### src/rtl/dot_product_pkg.sv
// rtl/dot_product_pkg.sv - shared helpers for the parametrised dot-product engine
package dot_product_pkg;

  // Widest product/accumulator the extension helper can handle
  localparam int EXT_W = 256;

  // Sideband that travels alongside each pipeline beat
  typedef struct packed {
    logic valid;
    logic last;
  } side_t;

  // Ceiling log2; clog2(1) = 0
  function automatic int clog2(input int value);
    int r;
    int v;
    r = 0;
    v = 1;
    while (v < value) begin
      v = v << 1;
      r = r + 1;
    end
    return r;
  endfunction

  // Cycles from the accepting edge (counted as the first) to out_valid rising
  function automatic int DP_LATENCY(input int n);
    return clog2(n) + 2;
  endfunction

  // Sign- or zero-extend the low prod_w bits of prod to EXT_W bits
  function automatic logic [EXT_W-1:0] extend_product(input logic [EXT_W-1:0] prod,
                                                      input int prod_w,
                                                      input bit is_signed);
    logic [EXT_W-1:0] mask;
    mask = (EXT_W'(1) << prod_w) - EXT_W'(1);
    if (is_signed && prod[8'(prod_w - 1)]) begin
      return prod | ~mask;
    end
    return prod & mask;
  endfunction

endpackage

### src/rtl/dot_product_param_tree.sv
// rtl/dot_product_param_tree.sv - registered binary adder tree with valid/last sideband
module dp_adder_tree
  import dot_product_pkg::*;
#(
  parameter int N     = 4,
  parameter int ACC_W = 32
) (
  input  logic               clk,
  input  logic               reset,
  input  logic               adv,
  input  logic               in_valid,
  input  logic               in_last,
  input  logic [N*ACC_W-1:0] in_data,
  output logic               out_valid,
  output logic               out_last,
  output logic [ACC_W-1:0]   sum
);

  localparam int K = clog2(N);

  // Level 0 is the unregistered input; levels 1..K are one register stage each.
  // Each level holds exactly ceil(N / 2^l) operands so every bit is consumed.
  for (genvar l = 0; l <= K; l++) begin : g_lvl
    localparam int CUR = (N + (1 << l) - 1) >> l;
    logic [CUR*ACC_W-1:0] data;
    side_t                side;

    if (l == 0) begin : g_in
      assign data = in_data;
      assign side = side_t'{valid: in_valid, last: in_last};
    end else begin : g_reg
      localparam int PREV = (N + (1 << (l - 1)) - 1) >> (l - 1);
      logic [CUR*ACC_W-1:0] nxt;

      for (genvar j = 0; j < CUR; j++) begin : g_node
        if (2 * j + 1 < PREV) begin : g_add
          assign nxt[j*ACC_W +: ACC_W] = g_lvl[l-1].data[(2*j)*ACC_W +: ACC_W]
                                       + g_lvl[l-1].data[(2*j+1)*ACC_W +: ACC_W];
        end else begin : g_pass
          // Odd leftover operand rides through this level unchanged
          assign nxt[j*ACC_W +: ACC_W] = g_lvl[l-1].data[(2*j)*ACC_W +: ACC_W];
        end
      end

      // Tree level register: holds on stall, clears on reset
      always_ff @(posedge clk) begin
        if (reset) begin
          data <= '0;
          side <= '0;
        end else if (adv) begin
          data <= nxt;
          side <= g_lvl[l-1].side;
        end
      end
    end
  end

  assign sum       = g_lvl[K].data;
  assign out_valid = g_lvl[K].side.valid;
  assign out_last  = g_lvl[K].side.last;

endmodule

### src/rtl/dot_product_param.sv
// rtl/dot_product_param.sv - pipelined N-element dot product with multi-beat accumulate
module dot_product_param
  import dot_product_pkg::*;
#(
  parameter int N      = 4,
  parameter int DATA_W = 8,
  parameter int SIGNED = 0,
  parameter int ACC_W  = 32
) (
  input  logic                clk,
  input  logic                reset,
  input  logic                in_valid,
  output logic                in_ready,
  input  logic                in_last,
  input  logic [N*DATA_W-1:0] a_flat,
  input  logic [N*DATA_W-1:0] b_flat,
  output logic                out_valid,
  input  logic                out_ready,
  output logic [ACC_W-1:0]    result
);

  localparam int PROD_W = 2 * DATA_W;

  // One global advance: the whole pipeline moves or the whole pipeline holds
  logic adv;
  assign adv      = !out_valid || out_ready;
  assign in_ready = adv;

  // Products, each extended to the accumulator width
  logic [N*ACC_W-1:0] prod_ext;

  for (genvar i = 0; i < N; i++) begin : g_mul
    logic [DATA_W-1:0] a_e;
    logic [DATA_W-1:0] b_e;
    logic [PROD_W-1:0] a_x;
    logic [PROD_W-1:0] b_x;
    logic [PROD_W-1:0] prod;

    assign a_e = a_flat[i*DATA_W +: DATA_W];
    assign b_e = b_flat[i*DATA_W +: DATA_W];

    // Extending operands to the product width makes the low PROD_W bits exact
    if (SIGNED != 0) begin : g_sx
      assign a_x = {{DATA_W{a_e[DATA_W-1]}}, a_e};
      assign b_x = {{DATA_W{b_e[DATA_W-1]}}, b_e};
    end else begin : g_zx
      assign a_x = {{DATA_W{1'b0}}, a_e};
      assign b_x = {{DATA_W{1'b0}}, b_e};
    end

    assign prod = a_x * b_x;
    assign prod_ext[i*ACC_W +: ACC_W] =
      ACC_W'(extend_product(EXT_W'(prod), PROD_W, SIGNED != 0));
  end

  // Stage M registers
  logic               m_valid;
  logic               m_last;
  logic [N*ACC_W-1:0] m_data;

  // Stage M: capture products with their sideband; last is only meaningful on a valid beat
  always_ff @(posedge clk) begin
    if (reset) begin
      m_valid <= 1'b0;
      m_last  <= 1'b0;
      m_data  <= '0;
    end else if (adv) begin
      m_valid <= in_valid;
      m_last  <= in_valid && in_last;
      m_data  <= prod_ext;
    end
  end

  // Adder tree
  logic             t_valid;
  logic             t_last;
  logic [ACC_W-1:0] t_sum;

  dp_adder_tree #(
    .N     (N),
    .ACC_W (ACC_W)
  ) u_tree (
    .clk       (clk),
    .reset     (reset),
    .adv       (adv),
    .in_valid  (m_valid),
    .in_last   (m_last),
    .in_data   (m_data),
    .out_valid (t_valid),
    .out_last  (t_last),
    .sum       (t_sum)
  );

  // Stage A: accumulator and output register
  logic [ACC_W-1:0] acc;
  logic [ACC_W-1:0] acc_next;

  assign acc_next = acc + t_sum;

  // Accumulate non-final beats; a final beat publishes the packet sum and clears acc.
  // When advancing without a final beat, the old result has been taken, so drop out_valid.
  always_ff @(posedge clk) begin
    if (reset) begin
      acc       <= '0;
      result    <= '0;
      out_valid <= 1'b0;
    end else if (adv) begin
      if (t_valid && t_last) begin
        result    <= acc_next;
        acc       <= '0;
        out_valid <= 1'b1;
      end else begin
        out_valid <= 1'b0;
        if (t_valid) begin
          acc <= acc_next;
        end
      end
    end
  end

endmodule
### config.mk
export PLATFORM = ihp-sg13g2
export DESIGN_NAME = dot_product_param
export DESIGN_NICKNAME = d
export VERILOG_FILES = /design/src/rtl/dot_product_pkg.sv /design/src/rtl/dot_product_param_tree.sv /design/src/rtl/dot_product_param.sv
export SDC_FILE = /design/constraint.sdc
export NUM_CORES = 1
export LEC_CHECK = 0
export BUFFER_PORTS_ARGS = -buffer_cell sg13g2_buf_2
export CAP_MARGIN = 20
export CORE_ASPECT_RATIO = 0.8
export CORE_MARGIN = 20
export CORE_UTILIZATION = 65
export DETAILED_ROUTE_END_ITERATION = 7
export PLACE_DENSITY = 0.84
export SKIP_CTS_REPAIR_TIMING = 1
export SLEW_MARGIN = 20
export SYNTH_ARGS = -nofsm -noshare
export SYNTH_HDL_FRONTEND = slang
export SYNTH_SLANG_ARGS = --single-unit
### constraint.sdc
create_clock -name clk -period 7.2 [get_ports clk]
set_input_delay 1.08 -clock clk [delete_from_list [all_inputs] [get_ports clk]]
set_output_delay 1.08 -clock clk [all_outputs]
set_load 0.02 [all_outputs]
==> results_dict.tcl, run 1 <==
set metrics [dict create \
    status "finished, violations left" \
    violations "fanout limit" \
    pin_count 103 \
    grt_pass1_wl_um 121300 \
    first_global_vias 20359 \
    setup_ws_ns 3.022 \
    initial_core_util 0.6617 \
    die_x_um 313.6 \
    remaining_drc_errors 0 \
    yosys_warnings 1 \
    worstPathMaxFanout 8 \
    fin_crit_ns 4.178 \
    critical_path_class "in2reg" \
    num_vias 21008 \
    netlist_instances 3270 \
    synth_cell_types 38 \
    num_rows 57 \
    drv_fanout 1 \
    synth_top_area_cell "dfrbpq_1" \
    routed-wl-metal3_um 31300 \
    port-buffer-count 102 \
    yosysMostFrequentCell "nand2_1" \
    yosys.area.top_type_share 0.2353 \
    h-tree-depth 5 \
    core_region_area_um2 58850 \
    overflow 0 \
    drtIter0Drc 1450 \
    cts-root-buf "buf_8" \
    pre_cts_ws_ns 2.716 \
    globalplace.congestion 0.5186 \
    die_area_um2 81200 \
    power_leakage_nw 1326 \
    post-route-util 0.6943 \
    ys_top_cells_by_count "nand2_1, nor2_1, xnor2_1" \
    rsz0062_at_grt "false" \
    viasPerCell 6.159 \
    nWellTaps 0 \
    fin_skew_ns 0.009216 \
    end_kind "register" \
    startpoint_type "input port" \
    grt.total_usage 0.1179 \
    cap_violations 0 \
    cts_sinks 187 \
    hold_class "reg2reg" \
    drv_slew 0 \
    cp.arrival_ns 4.41 \
    antenna_found_initial 0 \
    synth_ff_type "dfrbpq_1" \
    drive_gt1_frac 0.04984 \
    finalCritPeriodShare 0.5803 \
    avgSynthCellArea_um2 11.91 \
    clock.fmax_ghz 0.2393 \
    metal2Wirelength_um 38710 \
    routedWlPerCell_um 21.59 \
    seq_area_frac_synth 0.2353 \
    synth_seq_cells 187 \
    worstPathRequired_ns 7.43 \
    power_mw 4.593 \
    pwr_density_cell_nw_per_um2 112.4 \
    cts_tree "built" \
    fin_area_um2 40850 \
    hold_viol_final 0 \
    slew_headroom 0.8127 \
    antennaDiodeCount 0 \
    setup_viol 0 \
    ant_nets 0 \
    metal4RoutedLength_um 3537 \
    die_h_um 258.9 \
    cts_made_buffers 49 \
    nets 3477 \
    clock_path_buffers 3 \
    ys_top_cells_by_area "dfrbpq_1, xnor2_1, nand2_1" \
    clock_latency_ns 0.38 \
    dp_hpwl_um 59390 \
    worstMarginPinSlew_ns 0.4697 \
    routed_wl_um 73640 \
    syn_area_um2 38940 \
    tns_ns 0 \
    grt_max_degree 17 \
    clk_pin_slew_ns 0.03 \
    area_growth_pct 4.925 \
    ir_worst_vdd_uv 2210 \
    drt_pre_antenna_iters 5 \
    place_area_um2 39320 \
]
[stage by stage]
step,hold slack [ns],cells
3_3_place_gp,0.2815,3357
4_1_cts,0.2927,3411
6_report,0.2885,3411
3_5_place_dp,0.2850,3357
2_1_floorplan,0.2729,3456
5_1_grt,0.3080,3411
[power by group]
group	total [mW]	internal, mW	switching [mW]
combinational	1.75	0.761	0.989
clock	0.996	0.662	0.334
sequential	1.85	1.68	0.171
total	4.59	3.10	1.49
[cell type report]
class                   instances  area [um^2]
flip-flops and latches        187         9161
multi-input cells            2627        26160
clock inverters                 5        27.22
repair buffers                289         2283
fillers                      2982        17990
inverters                      67        366.5
clock buffers                  49         1504
tie cells                     187         1357
[logic make-up (layout without fill, tap and decap cells)]
logic type,after synthesis,after routing,share of synthesized area
multiplexers,19,19,0.008854
XOR/XNOR,507,507,0.1890
buffers and inverters,455,410,0.09278
AO/OA/AOI/OAI,663,663,0.1711
AND/OR/NAND/NOR,1438,1438,0.3027
flip-flops,187,187,0.2353
other,1,187,0.0001864
[state kept, by name, indices dropped and copies added (netlist names)]
register	flops
acc	32
m_data	64
m_last	1
m_valid	1
out_valid	1
result	32
u_tree.g_lvl.data	34
u_tree.g_lvl.side	2
u_tree.out_last	1
u_tree.out_valid	1
u_tree.sum	18
[critical path, stage by stage]
cell,delay [ns]
buf_2,0.11
buf_1,0.16
nand2_1,0.23
xor2_1,0.19
xor2_1,0.22
xnor2_1,0.23
mux2_1,0.22
a22oi_1,0.11
nand2_2,0.11
o21ai_1,0.17
a22oi_1,0.13
a221oi_1,0.23
nand2_2,0.10
a221oi_1,0.41
a21oi_2,0.08
a221oi_1,0.25
nand2_2,0.10
xor2_1,0.11
nor2_2,0.05
nor3_1,0.10
[cell usage in the layout (no fill, tap or decap), drive strengths merged]
cell,instances
nor4,16
a221oi,44
a21o,72
nand4,31
xor2,143
inv,72
mux2,19
or2,86
nand2,508
nor2,367
or3,14
nor2b,40
o21ai,248
nand3b,16
a21oi,225
and2,92
xnor2,364
nand3,65
nand2b,56
and3,10
buf,338
or4,1
tiehi,187
a22oi,74
and4,3
dfrbpq,187
nor3,133
[per-layer routing]
layer | part of all wire | vias up | global-route usage
Metal3 | 0.43 | 738 | 0.1782
Metal5 | 0.0012 | - | 0
Metal4 | 0.048 | 10 | 0.001285
Metal1 | - | 10887 | -
Metal2 | 0.53 | 9373 | 0.3069
[path summary, 6_finish.rpt]
kind,start,endpoint,cells past startpoint,slack (ns)
worst max-delay path,b_flat[2],m_data[14]$_SDFFE_PP0P_,20,3.02
worst min-delay path,result[8]$_SDFFE_PP0P_,result[8]$_SDFFE_PP0P_,2,0.29
worst max register to register,acc[1]$_SDFFE_PP0P_,acc[31]$_SDFFE_PP0P_,18,3.89
worst min register to register,result[8]$_SDFFE_PP0P_,result[8]$_SDFFE_PP0P_,2,0.29
(Power assumes the default switching activity.)
==> inputs of run 2 (changes only) <==
--- a/config.mk
+++ b/config.mk
@@ -5,11 +5,12 @@
 export SDC_FILE = /design/constraint.sdc
 export NUM_CORES = 1
 export LEC_CHECK = 0
+export ABC_AREA = 1
 export BUFFER_PORTS_ARGS = -buffer_cell sg13g2_buf_2
 export CAP_MARGIN = 20
 export CORE_ASPECT_RATIO = 0.8
 export CORE_MARGIN = 20
-export CORE_UTILIZATION = 65
+export CORE_UTILIZATION = 64
 export DETAILED_ROUTE_END_ITERATION = 7
 export PLACE_DENSITY = 0.84
 export SKIP_CTS_REPAIR_TIMING = 1
==> constraint.sdc (replaced) <==
create_clock -name clk -period 4.31 [get_ports clk]
set_input_delay 0.6465 -clock clk [delete_from_list [all_inputs] [get_ports clk]]
set_output_delay 0.6465 -clock clk [all_outputs]
set_load 0.02 [all_outputs]
==> results_dict.tcl, run 2 <==
set metrics [dict create \
    fill_cells 2641 \
    dp_hpwl_um 48970 \
    syn_area_um2 34060 \
    seq_area_frac_synth 0.2690 \
    r2r_cells 22 \
    netlist_instances 2818 \
    layout_commonest_cell "nand2_1" \
    routed-wl-metal3_um 25510 \
    grt.total_usage 0.1067 \
    synth_cell_types 33 \
    metal2Wirelength_um 32490 \
    largest_reg_flops 64 \
    synth_seq_cells 187 \
    timing.rr.start "u_tree.sum[1]$_SDFFE_PP0P_" \
    hold_viol_final 0 \
    drtIter0Drc 988 \
    status "finished, violations left" \
    ys_top_cells_by_area "dfrbpq_1, nand2_1, xnor2_1" \
    routedWlPerCell_um 19.41 \
    clock_latency_ns 0.38 \
    crit_path_max_incr_delay_ns 0.29 \
    grt_pass1_wl_um 100100 \
    top_register "m_data" \
    cts_tree "built" \
    crit_chain "xnor2_1, nor2_1, a21oi_1, o21ai_1, a21oi_1, nor2b_1, nand2_1, nand3_1, and2_1, a21o_1, nand2_1, nand3_1, nand3_1, nand2_1, nand2_1, nand2_2, nand4_1, nor2_2, nand3_1, xnor2_1, nor2_1, nor2_1" \
    power_leakage_nw 1127 \
    crit_buf_inv 0 \
    grt.busiest_layer "Metal2" \
    drt_pre_antenna_iters 4 \
    crit_path_end "result[29]$_SDFFE_PP0P_" \
    cp.arrival_ns 3.11 \
    globalplace.congestion 0.5128 \
    pin_count 103 \
    num_rows 53 \
    metal2_usage 0.2704 \
    reg2reg_slack_ns 1.45 \
    critical_path_class "reg2reg" \
    drive_gt1_frac 0.08500 \
    antennaDiodeCount 0 \
    fin_crit_ns 2.862 \
    hold_class "reg2reg" \
    tns_ns 0 \
    clk_pin_slew_ns 0.03 \
    grt_max_degree 17 \
    place_inst 3040 \
    startpoint "u_tree.sum[1]$_SDFFE_PP0P_" \
    num_vias 17277 \
    setup_viol 0 \
    grtUsagemetal3 0.1665 \
    h-tree-depth 5 \
    initial_core_util 0.6607 \
    cts-root-buf "buf_8" \
    finalCritPeriodShare 0.6640 \
    layout_common_cells "nand2_1, a21oi_1, xnor2_1" \
    ir_worst_vdd_uv 6811 \
    yosys_warnings 1 \
    overflow 0 \
    end_kind "register" \
    core_region_area_um2 51540 \
    pwr_density_cell_nw_per_um2 195.3 \
    die_x_um 297.9 \
    cp.depth 22 \
    routed_wl_um 60050 \
    nets 3160 \
    first_global_vias 17038 \
    clock_path_buffers 3 \
    r2r-end "result[29]$_SDFFE_PP0P_" \
    die_h_um 246.3 \
    port-buffer-count 102 \
    cts_sinks 187 \
    synth_ff_type "dfrbpq_1" \
    path_delay_family "simple AND/OR/NAND/NOR gates" \
    antenna_found_initial 0 \
    worstPathRequired_ns 4.56 \
    violations "fanout limit" \
    ant_nets 0 \
    fin_skew_ns 0.01126 \
    remaining_drc_errors 0 \
    synth_top_area_cell "dfrbpq_1" \
    reg_top3 "m_data: 64 flops, u_tree.g_lvl.data: 34 flops" \
    cpMaxStageDelayCell "nand4_1" \
    yosys.area.top_type_share 0.2690 \
    drv_fanout 1 \
    metal4RoutedLength_um 2047 \
    worstMarginPinSlew_ns 0.4340 \
    nWellTaps 0 \
    cts_made_buffers 49 \
    rsz0062_at_grt "false" \
    die_area_um2 73380 \
    grt_use_metal4 0.0005810 \
    clock.fmax_ghz 0.3494 \
    area_growth_pct 6.889 \
    post_layout_nonfiller_instances 3094 \
    yosysMostFrequentCell "nand2_1" \
    drv_slew 0 \
    viasPerCell 5.584 \
    startpoint_type "register" \
    avgSynthCellArea_um2 12.09 \
    worstPathMaxFanout 5 \
    ys_top_cells_by_count "nand2_1, a21oi_1, xnor2_1" \
    slew_headroom 0.8269 \
    cap_violations 0 \
]
-- run 2: cell types whose count changed after synthesis, sizes merged, moves of 56 or more --
cell   before  now
nand3      65  123
nor3      133   12
and2       92   27
or2        86   29
buf       388  156
nor2      367  211
a22oi      74   17
a21o       72   16
nand2     508  693
xnor2     364  260
a21oi     225  303
inv        67  257
-- run 2: worst min path at each step --
stage	startpoint	endpoint	slack, ns	cells past startpoint
6_report	u_tree.g_lvl[1].side[0]$_SDFFE_PP0P_	u_tree.g_lvl[1].side[0]$_SDFFE_PP0P_	0.29	2
2_1_floorplan	u_tree.g_lvl[1].side[0]$_SDFFE_PP0P_	u_tree.g_lvl[1].side[0]$_SDFFE_PP0P_	0.27	2
4_1_cts	result[0]$_SDFFE_PP0P_	result[0]$_SDFFE_PP0P_	0.29	2
5_1_grt	u_tree.g_lvl[1].side[0]$_SDFFE_PP0P_	u_tree.g_lvl[1].side[0]$_SDFFE_PP0P_	0.31	2
3_5_place_dp	result[0]$_SDFFE_PP0P_	result[0]$_SDFFE_PP0P_	0.28	2
3_3_place_gp	u_tree.g_lvl[1].side[0]$_SDFFE_PP0P_	u_tree.g_lvl[1].side[0]$_SDFFE_PP0P_	0.28	2
-- run 2: kinds of logic after synthesis --
logic type | count (synthesis) | share of synthesized area
AOI/OAI and AO/OA | 533 | 0.1463
other | 1 | 0.0002131
buffers and inverters | 413 | 0.1034
DFF | 187 | 0.2690
xor gates and xnor gates | 432 | 0.1841
and+or+nand+nor | 1252 | 0.2969
-- run 2: routing by layer --
metal / vias up / share of wire
Metal1: 9367 / -
Metal2: 7519 / 0.54
Metal5: - / 0
Metal4: 0 / 0.034
Metal3: 391 / 0.42
-- run 2: worst reg2reg max path: cells and delay by family (launching register included) --
kind            cells  stage delay, ns
compound gates      4            0.52
simple gates       16            1.69
xor+xnor            2            0.32
flops               1            0.21
-- run 2: cell type report --
type / count / area [um^2] / share of cell area
tie: 187 / 1357 / 0.03728
clock buffer: 49 / 1504 / 0.04132
clock inverter: 5 / 27.22 / 0.0007476
timing repair buffer: 192 / 1579 / 0.04336
sequential: 187 / 9161 / 0.2517
inverter: 257 / 1408 / 0.03868
multi-input combinational: 2217 / 21370 / 0.5869
-- run 2: metrics by stage --
| stage | total power [mW] | util | hold slack (ns) | area (um^2) | worst slack [ns] |
|---|---|---|---|---|---|
| 4_1_cts | 7.111 | 0.7062 | 0.2919 | 36400 | 1.457 |
| 2_1_floorplan | 5.046 | - | 0.2666 | 35410 | 1.552 |
| 3_3_place_gp | 5.342 | 0.6765 | 0.2780 | 34870 | 1.313 |
| 5_1_grt | 7.515 | 0.7062 | 0.3089 | 36400 | 1.031 |
| 6_report | 7.109 | 0.7062 | 0.2948 | 36400 | 1.448 |
| 3_5_place_dp | 5.445 | 0.6765 | 0.2834 | 34870 | 1.142 |
-- run 2: where the power goes --
group | internal (mW) | switching, mW
clock network | 1.10 | 0.547
registers | 2.79 | 0.190
logic | 1.08 | 1.39
==> inputs of run 3 (changes only) <==
==> constraint.sdc (replaced) <==
create_clock -name clk -period 2.9 [get_ports clk]
set_input_delay 0.435 -clock clk [delete_from_list [all_inputs] [get_ports clk]]
set_output_delay 0.435 -clock clk [all_outputs]
set_load 0.02 [all_outputs]
==> results_dict.tcl, run 3 (synthesized netlist as in run 2, its figures left out) <==
set metrics [dict create \
    num_rows 53 \
    drv_slew 0 \
    place_area_um2 34940 \
    cp.arrival_ns 2.93 \
    r2r_cells 22 \
    cts_tree "built" \
    startpoint_type "register" \
    num_vias 17400 \
    worstPathRequired_ns 3.14 \
    cts_sinks 187 \
    slew_headroom 0.7936 \
    power_leakage_nw 1115 \
    drt_pre_antenna_iters 5 \
    initial_core_util 0.6607 \
    dp_hpwl_um 49230 \
    ir_worst_vdd_uv 14160 \
    largest_reg_flops 64 \
    layout_commonest_cell "nand2_1" \
    violations "fanout limit" \
    grt_max_degree 17 \
    pin_count 103 \
    die_x_um 297.9 \
    r2r-end "u_tree.g_lvl[1].data[15]$_SDFFE_PP0P_" \
    crit_path_end "u_tree.g_lvl[1].data[15]$_SDFFE_PP0P_" \
    drtIter0Drc 836 \
    port-buffer-count 102 \
    core_region_area_um2 51540 \
    power_mw 10.58 \
    overflow 0 \
    clock.fmax_ghz 0.3717 \
    fin_skew_ns 0.01372 \
    nets 3171 \
    status "finished, violations left" \
    clk_pin_slew_ns 0.03 \
    reg_top3 "m_data: 64 flops, u_tree.g_lvl.data: 34 flops" \
    routedWlPerCell_um 19.55 \
    worstPathMaxFanout 3 \
    drv_fanout 1 \
    area_growth_pct 7.240 \
    die_h_um 246.3 \
    pwr_density_cell_nw_per_um2 289.6 \
    startpoint "m_data[0]$_SDFFE_PP0P_" \
    clock_path_buffers 3 \
    cts_made_buffers 49 \
    clock_latency_ns 0.38 \
    remaining_drc_errors 0 \
    cap_violations 0 \
    fin_area_um2 36520 \
    grt.total_usage 0.1075 \
    routed_wl_um 60700 \
    post-route-util 0.7086 \
    cts-root-buf "buf_8" \
    grt_pass1_wl_um 100200 \
    timing.rr.start "m_data[0]$_SDFFE_PP0P_" \
    top_register "m_data" \
    fin_crit_ns 2.690 \
    first_global_vias 17252 \
    critical_path_class "reg2reg" \
    globalplace.congestion 0.5147 \
    drive_gt1_frac 0.08824 \
    nWellTaps 0 \
    worstMarginPinSlew_ns 0.5175 \
    antenna_found_initial 0 \
    viasPerCell 5.604 \
    layout_common_cells "nand2_1, a21oi_1, xnor2_1" \
    h-tree-depth 5 \
    end_kind "register" \
    reg2reg_slack_ns 0.21 \
    ant_nets 0 \
    hold_ws_ns 0.2143 \
    post_layout_nonfiller_instances 3105 \
    hold_viol_final 0 \
    finalCritPeriodShare 0.9277 \
    hold_class "in2reg" \
    setup_viol 0 \
    die_area_um2 73380 \
    antennaDiodeCount 0 \
    place_inst 3048 \
]
==> run 3: worst min-delay path by stage <==
stage                                               startpoint                              endpoint  depth (start not counted)
after floorplan           u_tree.g_lvl[1].side[0]$_SDFFE_PP0P_  u_tree.g_lvl[1].side[0]$_SDFFE_PP0P_                          2
after global placement    u_tree.g_lvl[1].side[0]$_SDFFE_PP0P_  u_tree.g_lvl[1].side[0]$_SDFFE_PP0P_                          2
after detailed placement                result[0]$_SDFFE_PP0P_                result[0]$_SDFFE_PP0P_                          2
after CTS                                                reset                   acc[5]$_SDFFE_PP0P_                          2
after global routing                                     reset                   acc[5]$_SDFFE_PP0P_                          2
final                                                    reset                   acc[5]$_SDFFE_PP0P_                          2
==> run 3: layer usage <==
metal   routed length [um]  track usage  vias up
Metal5                  39            0        -
Metal4                1922     0.001220        4
Metal3               25980       0.1693      399
Metal2               32770       0.2697     7614
Metal1                   -            -     9383
==> run 3: final cells by class <==
| class | count | area (um^2) |
|---|---|---|
| clock buffers | 49 | 1504 |
| clock inverters | 5 | 27.22 |
| fillers | 2664 | 15020 |
| inverters | 257 | 1408 |
| multi-input cells | 2217 | 21390 |
| flip-flops and latches | 187 | 9161 |
| tie cells | 187 | 1357 |
| repair buffers | 203 | 1675 |
==> run 3: where the power goes <==
group          internal (mW)  switching, mW  total, mW
clock                   1.64          0.802       2.44
combinational           1.61           2.08       3.69
sequential              4.15          0.292       4.44
==> run 3: worst max-delay path: stages (launching register included) <==
cell and delay [ns]:
dfrbpq_1 0.23, nand2_1 0.10, o21ai_1 0.15, nand2_1 0.10, nand2_2 0.05, inv_1 0.03, a21oi_1 0.12, nand2_1 0.09
nand2_2 0.05, inv_1 0.03, a21oi_1 0.11, nand2_1 0.09, nand3_1 0.05, nand2_1 0.11, a21oi_2 0.11, a21oi_2 0.09
o21ai_1 0.16, o21ai_1 0.13, o21ai_1 0.21, a21oi_2 0.12, o21ai_1 0.16, xor2_1 0.17, a21oi_1 0.08
==> run 3: per-stage QoR <==
step	worst slack, ns	setup TNS (ns)
floorplan	0.3533	0
global route	-0.01158	-0.01158
CTS	0.1431	0
detailed placement	0.01308	0
finish	0.2095	0
global placement	0.1545	0
